[src/rtl/sonic_address_generator.sv]
// sonic_address_generator
// Producer of linear DMA buffer addresses for the sonic address converter.
// A start command loads a base address and a word count. The block then
// offers one address per accepted valid/ready handshake. Each address is
// STRIDE above the previous one, wrapping modulo 2^ADDR_WIDTH. A one-cycle
// done pulse marks the normal end of a run.
module sonic_address_generator #(
    parameter int ADDR_WIDTH = 13,
    parameter int CNT_WIDTH  = 14,
    parameter int STRIDE     = 1
) (
    input  logic                  clk_in,
    input  logic                  rst_in,
    input  logic                  start_in,
    input  logic [ADDR_WIDTH-1:0] base_in,
    input  logic [CNT_WIDTH-1:0]  count_in,
    input  logic                  abort_in,
    output logic [ADDR_WIDTH-1:0] address_out,
    output logic                  addr_valid_out,
    input  logic                  addr_ready_in,
    output logic                  busy_out,
    output logic                  done_out,
    output logic [CNT_WIDTH-1:0]  words_left_out
);

    typedef enum logic [1:0] {
        IDLE = 2'd0,
        RUN  = 2'd1,
        DONE = 2'd2
    } state_t;

    localparam logic [ADDR_WIDTH-1:0] STEP     = ADDR_WIDTH'(STRIDE);
    localparam logic [CNT_WIDTH-1:0]  CNT_ZERO = '0;
    localparam logic [CNT_WIDTH-1:0]  CNT_ONE  = CNT_WIDTH'(1);

    state_t                  state;
    state_t                  state_next;
    logic [ADDR_WIDTH-1:0]   addr;
    logic [ADDR_WIDTH-1:0]   addr_next;
    logic [CNT_WIDTH-1:0]    left;
    logic [CNT_WIDTH-1:0]    left_next;
    logic                    accept;

    // Address step. Unsigned overflow of the ADDR_WIDTH-bit sum is the
    // intended modulo-2^ADDR_WIDTH wrap, so no flag and no stall are needed.
    function automatic logic [ADDR_WIDTH-1:0] wrap_add(input logic [ADDR_WIDTH-1:0] a);
        return a + STEP;
    endfunction

    // A word is consumed only while an address is actually on offer.
    assign accept = (state == RUN) && addr_ready_in;

    // State, address and remaining-count registers; reset wins over everything
    always_ff @(posedge clk_in) begin
        if (rst_in) begin
            state <= IDLE;
            addr  <= '0;
            left  <= '0;
        end else begin
            state <= state_next;
            addr  <= addr_next;
            left  <= left_next;
        end
    end

    // Next-state and next-datapath decode
    always_comb begin
        state_next = state;
        addr_next  = addr;
        left_next  = left;
        case (state)
            IDLE: begin
                if (start_in) begin
                    if (count_in != CNT_ZERO) begin
                        addr_next  = base_in;
                        left_next  = count_in;
                        state_next = RUN;
                    end else begin
                        state_next = DONE;
                    end
                end
            end
            RUN: begin
                // An abort beats a simultaneous acceptance. The word still
                // counts as taken by the consumer, but nothing further is
                // issued and no completion is reported.
                if (abort_in) begin
                    left_next  = CNT_ZERO;
                    state_next = IDLE;
                end else if (accept) begin
                    if (left == CNT_ONE) begin
                        left_next  = CNT_ZERO;
                        state_next = DONE;
                    end else begin
                        addr_next = wrap_add(addr);
                        left_next = left - CNT_ONE;
                    end
                end
            end
            DONE: begin
                state_next = IDLE;
            end
            default: begin
                state_next = IDLE;
            end
        endcase
    end

    // Handshake and status outputs come straight from registered state,
    // so they are glitch-free and all read zero right after reset.
    assign address_out    = addr;
    assign words_left_out = left;
    assign addr_valid_out = (state == RUN);
    assign busy_out       = (state == RUN);
    assign done_out       = (state == DONE);

endmodule

[config.mk]
export PLATFORM = ihp-sg13g2
export DESIGN_NAME = sonic_address_generator
export DESIGN_NICKNAME = d
export VERILOG_FILES = /design/src/rtl/sonic_address_generator.sv
export SDC_FILE = /design/constraint.sdc
export NUM_CORES = 1
export LEC_CHECK = 0
export BUFFER_PORTS_ARGS = -buffer_cell sg13g2_buf_4
export CAP_MARGIN = 20
export CORE_MARGIN = 20
export CORE_UTILIZATION = 27
export CTS_CLUSTER_DIAMETER = 200
export CTS_CLUSTER_SIZE = 5
export DETAILED_ROUTE_END_ITERATION = 8
export REMOVE_ABC_BUFFERS = 1
export SLEW_MARGIN = 20
export SYNTH_ARGS = -nofsm -noshare
export SYNTH_HDL_FRONTEND = slang
export SYNTH_SLANG_ARGS = --single-unit
[constraint.sdc]
create_clock -name clk_in -period 1.73 [get_ports clk_in]
set_input_delay 0.0865 -clock clk_in [delete_from_list [all_inputs] [get_ports clk_in]]
set_output_delay 0.0865 -clock clk_in [all_outputs]
set_load 0.01 [all_outputs]
# Yosys cells after proc, flatten, opt, wreduce, memory -nomap -nowiden
# Index checks and enable logic that the tools add are counted.
[classes]
div = 0
n_eq_ne = 10
n_mul = 0
n_shift = 0
addsub = 2
bitwise_logic = 0
order_cmp = 0
muxes = 18
n_reduce_logical = 7
[op_table]
columns = ["operator", "n"]
rows = [
  ["$mux 14", 5],
  ["$mux 13", 5],
  ["$pmux 14 s2", 1],
  ["$pmux 13 s2", 1],
  ["$eq 14x1->1 const B", 1],
  ["$reduce_bool 14->1", 1],
  ["$sub 14x1->14 const B", 1],
  ["$add 13x1->13 const B", 1],
  ["$mux 2", 5],
  ["$ne 2x2->1 const B", 4],
  ["$ne 3x2->1 const B", 2],
  ["$reduce_and 6->1", 1],
  ["$pmux 2 s2", 1],
  ["$reduce_and 4->1", 1],
  ["$reduce_and 3->1", 1],
  ["$eq 2x1->1 const B", 1],
  ["$eq 2x2->1 const B", 1],
  ["$logic_not 2->1", 1],
  ["$ne 2x1->1 const B", 1],
  ["$reduce_bool 2->1", 1],
  ["$logic_and 1x1->1", 1],
]
[word_totals]
mem_bits_rw = 0
output_inout_bits = 30
register_bits = 29
in_bits = 32
latch_bits = 0
n_memories = 0
word_cells = 40
mem_bits_ro = 0

# Logic depth before layout (Yosys ltp)
# Gate-level depths: netlist (run 1).
[depth]
ltp_word = 5
mapped_depth = 8
mapped_depth_nobuf = 7

# Worst setup path after synthesis (run 1)
# OpenSTA, ideal clock, no wires.
[synth_path]
path_type = "register to register"
startpoint = "register addr[0], in the netlist address_out[0]"
endpoint = "register addr[12], in the netlist address_out[12]"
stages_incl_launch_ff = 7
setup_slack_ps = 476
setup_time_ps = 129
t_arrival_ps = 1125
path_buffers = 0
synth_period_minus_slack_ps = 1254
t_required_ps = 1601
path_cell_list = "dfrbpq_1 > and4_1 > and4_1 > and4_1 > nand4_1 > mux2_1 > a21oi_1"
[synth_via]
elab_chain_len = 5
[synth_lines]
columns = ["item", "line", "text"]
rows = [
  ["from (decl)", "38", "logic [ADDR_WIDTH-1:0] addr;"],
  ["from (signal assigned)", "61", "addr <= addr_next;"],
  ["$add 13x1->13", "47", "return a + STEP;"],
  ["$mux 13", "91", "if (left == CNT_ONE) begin"],
  ["$mux 13", "90", "end else if (accept) begin"],
  ["$mux 13", "87", "if (abort_in) begin"],
  ["$pmux 13 s2", "71", "case (state)"],
]
# Every way passes these cells. The select of a mux whose other input is x is not followed.
# A chain may end at the register's enable or synchronous reset.

# Worst setup path in the final report (run 1)
[layout_path]
startpoint = "register left[5], in the netlist words_left_out[5]"
endpoint = "register addr[12], in the netlist address_out[12]"
[layout_via]
elab_chain_len = 3
[layout_lines]
columns = ["item", "line", "text"]
rows = [
  ["from (decl)", "40", "logic [CNT_WIDTH-1:0] left;"],
  ["from (signal assigned)", "62", "left <= left_next;"],
  ["$eq 14x1->1", "91", ""],
  ["$ne 2x2->1 (no line)", "--", ""],
  ["$reduce_and 6->1 (no line)", "--", ""],
]
# Every way passes these cells.

==> impl_table.tex, run 1 <==
\begin{tabular}{lr}
\hline
Metric & Value \\
\hline
\multicolumn{2}{l}{\textbf{Power and ir drop}} \\
\quad Proportion of power drawn by combinational gates & 22.5\% \\
\quad Cell internal pwr & 1370 µW \\
\quad Maximum resistive drop on vdd & 4.51 mV \\
\quad P\_sw & 423 µW \\
\quad Static Leakage & 0.509 µW \\
\quad Share of total power in the clock network & 20.3\% \\
\quad Flop pwr share & 57.1\% \\
\quad Cell Pwr Density & 368 nW/µm² \\
\quad Sw Ratio & 23.6\% \\
\multicolumn{2}{l}{\textbf{Clocking}} \\
\quad Setup bufs post-CTS & 0 \\
\quad Clock insertion delay at the later pin of the skew report & 230 ps \\
\quad TritonCTS clock tree & built \\
\quad Clock root buffer master & sg13g2\_buf\_4 \\
\quad PostCTS Resize Cnt & 0 \\
\quad CTS Buf Count & 9 \\
\quad H-tree lvl count & 3 \\
\quad Clock input transition at the sequential cells of the worst setup and hold paths & 40 ps \\
\quad CTS max path bufs & 2 \\
\quad Clock sink count & 29 \\
\quad Hold buffer count at cts & 0 \\
\multicolumn{2}{l}{\textbf{Floorplan}} \\
\quad Number of tap cells inserted & 0 \\
\quad Floorplan Core Area & 12,700 µm² \\
\quad Floorplan die height & 156 µm \\
\quad Number of rows created at floorplan & 29 \\
\quad Initial Util & 28.6\% \\
\quad Die outline area & 24,300 µm² \\
\quad IO Pins & 62 \\
\quad X dimension of the die & 156 µm \\
\multicolumn{2}{l}{\textbf{Synthesis}} \\
\quad Number of synthesized register bits & 29 \\
\quad Area share of the largest cell type after synthesis & 39.1\% \\
\quad Synthesized area per cell & 14.0 µm² \\
\quad Most frequent cells after synthesis & sg13g2\_nor2\_1, sg13g2\_dfrbpq\_1, sg13g2\_o21ai\_1 \\
\quad Synth top area cells & sg13g2\_dfrbpq\_1, sg13g2\_nor2\_1, sg13g2\_o21ai\_1 \\
\quad Sequential-to-total area share from yosys stat & 39.1\% \\
\quad Primary flip-flop cell chosen by synthesis mapping & sg13g2\_dfrbpq\_1 \\
\quad Cell type contributing the most total cell area after synthesis & sg13g2\_dfrbpq\_1 \\
\quad Synthesized instance count & 259 \\
\quad Yosys warnings & 1 \\
\quad Count of cell types in the netlist & 28 \\
\quad Area of the mapped netlist & 3630 µm² \\
\quad Most instantiated library cell after synthesis & sg13g2\_nor2\_1 \\
\multicolumn{2}{l}{\textbf{Worst setup path}} \\
\quad Critical Path Source Type & register \\
\quad Kind of critical path & register to register \\
\quad Critical-path top delay cell & sg13g2\_dfrbpq\_1 \\
\quad Cells traversed along the worst timing path & nor4\_1 > and2\_1 > nand3\_1 > a21oi\_2 > buf\_1 > mux2\_1 > a21oi\_1 \\
\quad Setup crit start & words\_left\_out[5] \\
\quad Worst-case register-to-register setup slack & 260 ps \\
\quad CP peak stage delay & 230 ps \\
\quad Worst-path maximum fanout & 8 \\
\quad Arrival time at the worst endpoint & 1570 ps \\
\quad Last element of the critical path & address\_out[12] \\
\quad Critical Path Stages & 7 \\
\quad FF-to-FF path depth & 7 \\
\quad Critical register-to-register path startpoint & words\_left\_out[5] \\
\quad Endpoint class of the critical path & register \\
\quad Data required, critical path & 1830 ps \\
\quad Endpoint of the worst-slack reg-to-reg timing path & address\_out[12] \\
\quad Gate family responsible for the most delay along the worst path & simple AND/OR/NAND/NOR gates \\
\quad Buf+Inv Stages, Crit Path & 1 \\
\multicolumn{2}{l}{\textbf{Detailed routing}} \\
\quad DRC Markers & 0 \\
\quad Routed wire length & 8790 µm \\
\quad DR vias & 2,093 \\
\quad Routed Antenna Nets & 0 \\
\quad Vias per cell & 5.70 \\
\quad First-pass detailed-route iteration total & 4 \\
\quad Average wire per standard cell & 23.9 µm \\
\quad DR iter-0 viols & 54 \\
\multicolumn{2}{l}{\textbf{Placed design}} \\
\quad Input/output buffers & 61 \\
\quad Dpl hpwl & 7330 µm \\
\quad Inst Count DP & 355 \\
\quad Routability congestion estimate from global placement & 0.537 \\
\quad Place WS & 261 ps \\
\multicolumn{2}{l}{\textbf{STA}} \\
\quad Worst relative slew slack & 84.8\% \\
\quad Setup repair after global routing missed its margin & false \\
\quad Max Clock Skew & 11.5 ps \\
\quad Actual transition at the worst max-transition pin & 382 ps \\
\quad Count of endpoints failing hold in the final timing report & 0 \\
\quad Post-route worst hold slack & 30.0 ps \\
\quad Max-fanout violation count & 0 \\
\quad Share of the clock period used by the worst path after layout & 85.2\% \\
\quad Fmax & 678 MHz \\
\quad Setup violations, final & 0 \\
\quad Number of max-slew violations in the final report & 0 \\
\quad Worst setup slack after layout & 255 ps \\
\quad Clock period minus final worst setup slack & 1470 ps \\
\multicolumn{2}{l}{\textbf{Outcome}} \\
\quad Outcome & finished, final reports clean \\
\multicolumn{2}{l}{\textbf{Layout}} \\
\quad Footprint of the multi-input gates & 2010 µm² \\
\quad Final core occ & 38.5\% \\
\quad Finished Layout Cells & 367 \\
\quad Combined flip-flop and latch cell area & 1420 µm² \\
\quad Inserted Diodes & 0 \\
\quad Filler Cells Inserted & 841 \\
\quad Layout Area Growth over Synthesis & 34.4\% \\
\quad Number of nets in the final layout & 398 \\
\quad Proportion of layout cells with a drive suffix above 1 & 23.2\% \\
\multicolumn{2}{l}{\textbf{GRT}} \\
\quad Number of global-route vias before repair & 2,192 \\
\quad Number of antenna violations at the first check in global routing & 0 \\
\quad GRT overflow & 0 \\
\quad First-pass GRT wire length & 13,800 µm \\
\quad Total track usage & 5.02\% \\
\quad Maximum number of pins on one net before global-route repair & 9 \\
\multicolumn{2}{l}{\textbf{Hold path}} \\
\quad Min-delay src & rst\_in \\
\quad Class of the tightest hold or removal check & primary input to register \\
\quad Instance count along the most critical hold path & 2 \\
\multicolumn{2}{l}{\textbf{Job}} \\
\quad Max-cap violation count & 0 \\
\hline
\end{tabular}
-- stage by stage --
stage / cell area [µm²] / total power, µW / TNS (ps)
final: 4880 / 1800 / 0
after global routing: 4880 / 1880 / 0
after CTS: 4880 / 1810 / 0
after detailed placement: 4740 / 1440 / 0
after global placement: 4740 / 1430 / 0
after floorplan: 3700 / 1240 / -10310
-- flip-flops by register name, summed over array words and instances, names as in the netlist --
name and count:
state 2, address_out 13, words_left_out 14
-- final cells by class --
| type | count | area share, % |
|---|---|---|
| Tie cell | 29 | 4.31 |
| Sequential cell | 29 | 29.1 |
| Timing Repair Buffer | 82 | 21.3 |
| Multi-Input combinational cell | 204 | 41.1 |
| Clock buffer | 9 | 2.68 |
| Clock inverter | 3 | 0.334 |
| Inverter | 11 | 1.23 |
-- layout by cell type, fill, tap and decap left out --
| cell type | count |
|---|---|
| sg13g2_nand2b_1 | 9 |
| sg13g2_nor2b_1 | 7 |
| sg13g2_nor4_1 | 4 |
| sg13g2_nand4_1 | 3 |
| sg13g2_a221oi_1 | 3 |
| sg13g2_and4_1 | 3 |
| sg13g2_a21o_1 | 7 |
| sg13g2_dfrbpq_1 | 29 |
| sg13g2_tiehi | 29 |
| sg13g2_nor2_1 | 37 |
| sg13g2_or3_1 | 3 |
| sg13g2_mux2_1 | 1 |
| sg13g2_nand3b_1 | 1 |
| sg13g2_nor3_1 | 7 |
| sg13g2_buf_4 | 70 |
| sg13g2_a22oi_1 | 19 |
| sg13g2_o21ai_1 | 29 |
| sg13g2_and2_1 | 9 |
| sg13g2_a21oi_1 | 15 |
| sg13g2_a21oi_2 | 12 |
| sg13g2_buf_1 | 21 |
| sg13g2_and3_1 | 3 |
| sg13g2_nand2_1 | 11 |
| sg13g2_nor4_2 | 3 |
| sg13g2_nand3_1 | 4 |
| sg13g2_inv_1 | 14 |
| sg13g2_or2_1 | 14 |
-- worst min-delay path by stage --
stage,endpoint,slack [ps]
detailed placement,address_out[6],260
floorplan,address_out[10],140
finish,address_out[6],30
global route,address_out[6],20
global placement,address_out[6],260
CTS,address_out[6],20
-- layer usage --
layer / vias up / wire, µm / part of all wire [%] / GRT usage, %
Metal5: - / 31 / 0.35 / 0
Metal4: 4 / 182 / 2.1 / 0
Metal3: 50 / 4510 / 51 / 9.25
Metal2: 914 / 4060 / 46 / 11.0
Metal1: 1125 / - / - / -
-- cells by family (layout without fill, tap and decap cells) --
kind of cell	Yosys count	in the layout	synth area share, %
flops	29	29	39.1
compound gates	85	85	25.1
buf+inv	25	105	5.45
mux	1	1	0.500
other cells	1	29	0.200
simple gates	118	118	29.6
-- power by group through the flow --
| stage | Sequential (µW) | Clock [µW] | Combinational, µW |
|---|---|---|---|
| global placement | 1040 | 0 | 400 |
| detailed placement | 1040 | 0 | 403 |
| global route | 1030 | 403 | 446 |
| finish | 1030 | 366 | 405 |
| floorplan | 1030 | 0 | 213 |
| CTS | 1030 | 378 | 405 |
Note: power is estimated with default switching activity, not from simulation.
==> inputs of run 2 (changes only) <==
CORE_UTILIZATION = 40   (was 27)
==> run 2 against run 1 <==
  * Final cell count is 0.54% lower
  * Clock power hardly changed
  * Wire length is 4.2% lower
  * Non-clock buffer count is 2 lower
  * Worst hold slack worse by 12 ps
  * Combinational power hardly changed
  * Critical endpoint is now address_out[0]
  * Sequential power hardly changed
  * Sequential share of layout area is 0.076 points higher
  * First-iteration DRC count grew to 2.6 times the previous value
  * Worst setup slack worse by 8.7 ps
==> impl_table.tex, run 2 (synthesized netlist as in run 1, its figures left out) <==
\begin{tabular}{lr}
\hline
Metric & Value \\
\hline
\multicolumn{2}{l}{\textbf{STA}} \\
\quad Max Clock Skew & 5.55 ps (was 11.5 ps) \\
\quad Actual transition at the worst max-transition pin & 388 ps (was 382 ps) \\
\quad Worst setup slack after layout & 247 ps (was 255 ps) \\
\quad Worst relative slew slack & 84.5\% (was 84.8\%) \\
\quad Clock period minus final worst setup slack & 1480 ps (was 1470 ps) \\
\quad Fmax & 674 MHz (was 678 MHz) \\
\quad Setup repair after global routing missed its margin & false (unchanged) \\
\quad Count of endpoints failing hold in the final timing report & 0 (unchanged) \\
\quad Setup violations, final & 0 (unchanged) \\
\quad Number of max-slew violations in the final report & 0 (unchanged) \\
\quad Share of the clock period used by the worst path after layout & 85.7\% (was 85.2\%) \\
\quad Max-fanout violation count & 0 (unchanged) \\
\multicolumn{2}{l}{\textbf{Worst setup path}} \\
\quad CP peak stage delay & 250 ps (was 230 ps) \\
\quad Kind of critical path & register to register (unchanged) \\
\quad Cells traversed along the worst timing path & nand2b\_1 > inv\_1 > nand2b\_1 > nor2\_1 > a21oi\_2 > buf\_1 > or3\_1 > a21oi\_1 (was nor4\_1 > and2\_1 > nand3\_1 > a21oi\_2 > buf\_1 > mux2\_1 > a21oi\_1) \\
\quad Worst-path maximum fanout & 8 (unchanged) \\
\quad Gate family responsible for the most delay along the worst path & simple AND/OR/NAND/NOR gates (unchanged) \\
\quad Setup crit start & state[0] (was words\_left\_out[5]) \\
\quad Critical-path top delay cell & sg13g2\_dfrbpq\_1 (unchanged) \\
\quad Buf+Inv Stages, Crit Path & 2 (was 1) \\
\quad Endpoint class of the critical path & register (unchanged) \\
\quad Arrival time at the worst endpoint & 1570 ps (about the same) \\
\quad Data required, critical path & 1820 ps (was 1830 ps) \\
\quad Critical register-to-register path startpoint & state[0] (was words\_left\_out[5]) \\
\quad CP dominant cell by count & sg13g2\_nand2b\_1 \\
\quad Critical Path Source Type & register (unchanged) \\
\multicolumn{2}{l}{\textbf{Clocking}} \\
\quad Clock root buffer master & sg13g2\_buf\_4 (unchanged) \\
\quad CTS Buf Count & 9 (unchanged) \\
\quad Clock input transition at the sequential cells of the worst setup and hold paths & 40 ps (about the same) \\
\quad Clock insertion delay at the later pin of the skew report & 220 ps (was 230 ps) \\
\quad Setup bufs post-CTS & 0 (unchanged) \\
\quad TritonCTS clock tree & built (unchanged) \\
\quad Hold buffer count at cts & 0 (unchanged) \\
\quad Clock sink count & 29 (unchanged) \\
\quad CTS max path bufs & 2 (unchanged) \\
\quad PostCTS Resize Cnt & 0 (unchanged) \\
\quad H-tree lvl count & 3 (unchanged) \\
\multicolumn{2}{l}{\textbf{Power and ir drop}} \\
\quad Maximum resistive drop on vdd & 3.60 mV (was 4.51 mV) \\
\quad Cell Pwr Density & 369 nW/µm² (was 368 nW/µm²) \\
\quad Static Leakage & 0.260 µW (was 0.509 µW) \\
\quad Total power after layout & 1800 µW (about the same) \\
\multicolumn{2}{l}{\textbf{Floorplan}} \\
\quad Floorplan Core Area & 8620 µm² (was 12,700 µm²) \\
\quad Floorplan die height & 135 µm (was 156 µm) \\
\quad Number of tap cells inserted & 0 (unchanged) \\
\quad X dimension of the die & 135 µm (was 156 µm) \\
\quad Die outline area & 18,300 µm² (was 24,300 µm²) \\
\quad IO Pins & 62 (unchanged) \\
\quad Initial Util & 42.1\% (was 28.6\%) \\
\quad Number of rows created at floorplan & 24 (was 29) \\
\multicolumn{2}{l}{\textbf{Job}} \\
\quad Max-cap violation count & 0 (unchanged) \\
\multicolumn{2}{l}{\textbf{Layout}} \\
\quad Footprint of the multi-input gates & 2010 µm² (unchanged) \\
\quad Final core occ & 56.5\% (was 38.5\%) \\
\quad Combined flip-flop and latch cell area & 1420 µm² (unchanged) \\
\quad Inserted Diodes & 0 (unchanged) \\
\quad Most common library cell in the layout ignoring fill and taps & sg13g2\_buf\_4 (unchanged) \\
\quad Post-route cell area & 4870 µm² (was 4880 µm²) \\
\quad Filler Cells Inserted & 514 (was 841) \\
\quad Number of flip-flops under the largest register name & 14 (unchanged) \\
\quad Layout Area Growth over Synthesis & 34.1\% (was 34.4\%) \\
\quad Number of nets in the final layout & 396 (was 398) \\
\quad Finished Layout Cells & 365 (was 367) \\
\quad Most frequent cells in the layout & sg13g2\_buf\_4, sg13g2\_nor2\_1, sg13g2\_o21ai\_1, sg13g2\_dfrbpq\_1, sg13g2\_tiehi (unchanged) \\
\quad Proportion of layout cells with a drive suffix above 1 & 23.6\% (was 23.2\%) \\
\multicolumn{2}{l}{\textbf{GRT}} \\
\quad Number of antenna violations at the first check in global routing & 0 (unchanged) \\
\quad Total track usage & 6.74\% (was 5.02\%) \\
\quad Number of global-route vias before repair & 2,215 (was 2,192) \\
\quad Maximum number of pins on one net before global-route repair & 9 (unchanged) \\
\quad First-pass GRT wire length & 13,600 µm (was 13,800 µm) \\
\quad GRT overflow & 0 (unchanged) \\
\multicolumn{2}{l}{\textbf{Placed design}} \\
\quad Area after DPL & 4720 µm² (was 4740 µm²) \\
\quad Place WS & 187 ps (was 261 ps) \\
\quad Inst Count DP & 353 (was 355) \\
\quad Routability congestion estimate from global placement & 0.505 (was 0.537) \\
\quad Dpl hpwl & 6890 µm (was 7330 µm) \\
\quad Input/output buffers & 61 (unchanged) \\
\multicolumn{2}{l}{\textbf{Detailed routing}} \\
\quad First-pass detailed-route iteration total & 4 (unchanged) \\
\quad Routed Antenna Nets & 0 (unchanged) \\
\quad DR iter-0 viols & 140 (was 54) \\
\quad DRC Markers & 0 (unchanged) \\
\quad DR vias & 2,081 (was 2,093) \\
\quad Routed wire length on Metal3 & 3780 µm (was 4510 µm) \\
\quad Vias per cell & 5.70 (about the same) \\
\quad Routed wire length & 8420 µm (was 8790 µm) \\
\quad Metal4 routed WL & 214 µm (was 182 µm) \\
\quad Average wire per standard cell & 23.1 µm (was 23.9 µm) \\
\quad Length of routed wiring on Metal2 & 4420 µm (was 4060 µm) \\
\multicolumn{2}{l}{\textbf{Hold path}} \\
\quad Min-delay src & rst\_in (unchanged) \\
\quad Class of the tightest hold or removal check & primary input to register (unchanged) \\
\multicolumn{2}{l}{\textbf{Outcome}} \\
\quad Outcome & finished, final reports clean (unchanged) \\
\hline
\end{tabular}
-- run 2: changes by cell type in the layout (fill, tap and decap cells not counted), sizes merged --
cell / before / now
buf: 91 / 89
-- run 2: final timing paths --
check,end,slack [ps],depth (start not counted)
max reg2reg,address_out[0],250,8
max,address_out[0],250,8
min reg2reg,state[0],340,1
min,words_left_out[7],20,2
-- run 2: per-stage QoR --
step | setup TNS [ps] | hold WS, ps
2_1_floorplan | -10310 | 136
3_3_place_gp | 0 | 233
3_5_place_dp | 0 | 244
4_1_cts | 0 | 7.86
5_1_grt | 0 | 2.53
6_report | 0 | 17.7
-- run 2: metal layers --
layer   global-route usage, %  share of wire [%]
Metal2                   16.9                 53
Metal3                   10.8                 45
Metal4                      0                2.5
Metal5                      0                  0
-- run 2: area by class of cell --
class                           instances  area share, %
Clock buffer                            9           2.68
Clock inverter                          3          0.335
Inverter                               11           1.23
Multi-Input combinational cell        204           41.2
Sequential cell                        29           29.2
Tie cell                               29           4.32
Timing Repair Buffer                   80           21.1
-- run 2: report_power, final --
group / total, µW / internal, µW / switching (µW)
sequential: 1030 / 979 / 45.9
combinational: 402 / 198 / 204
clock: 369 / 195 / 174
total: 1800 / 1370 / 424
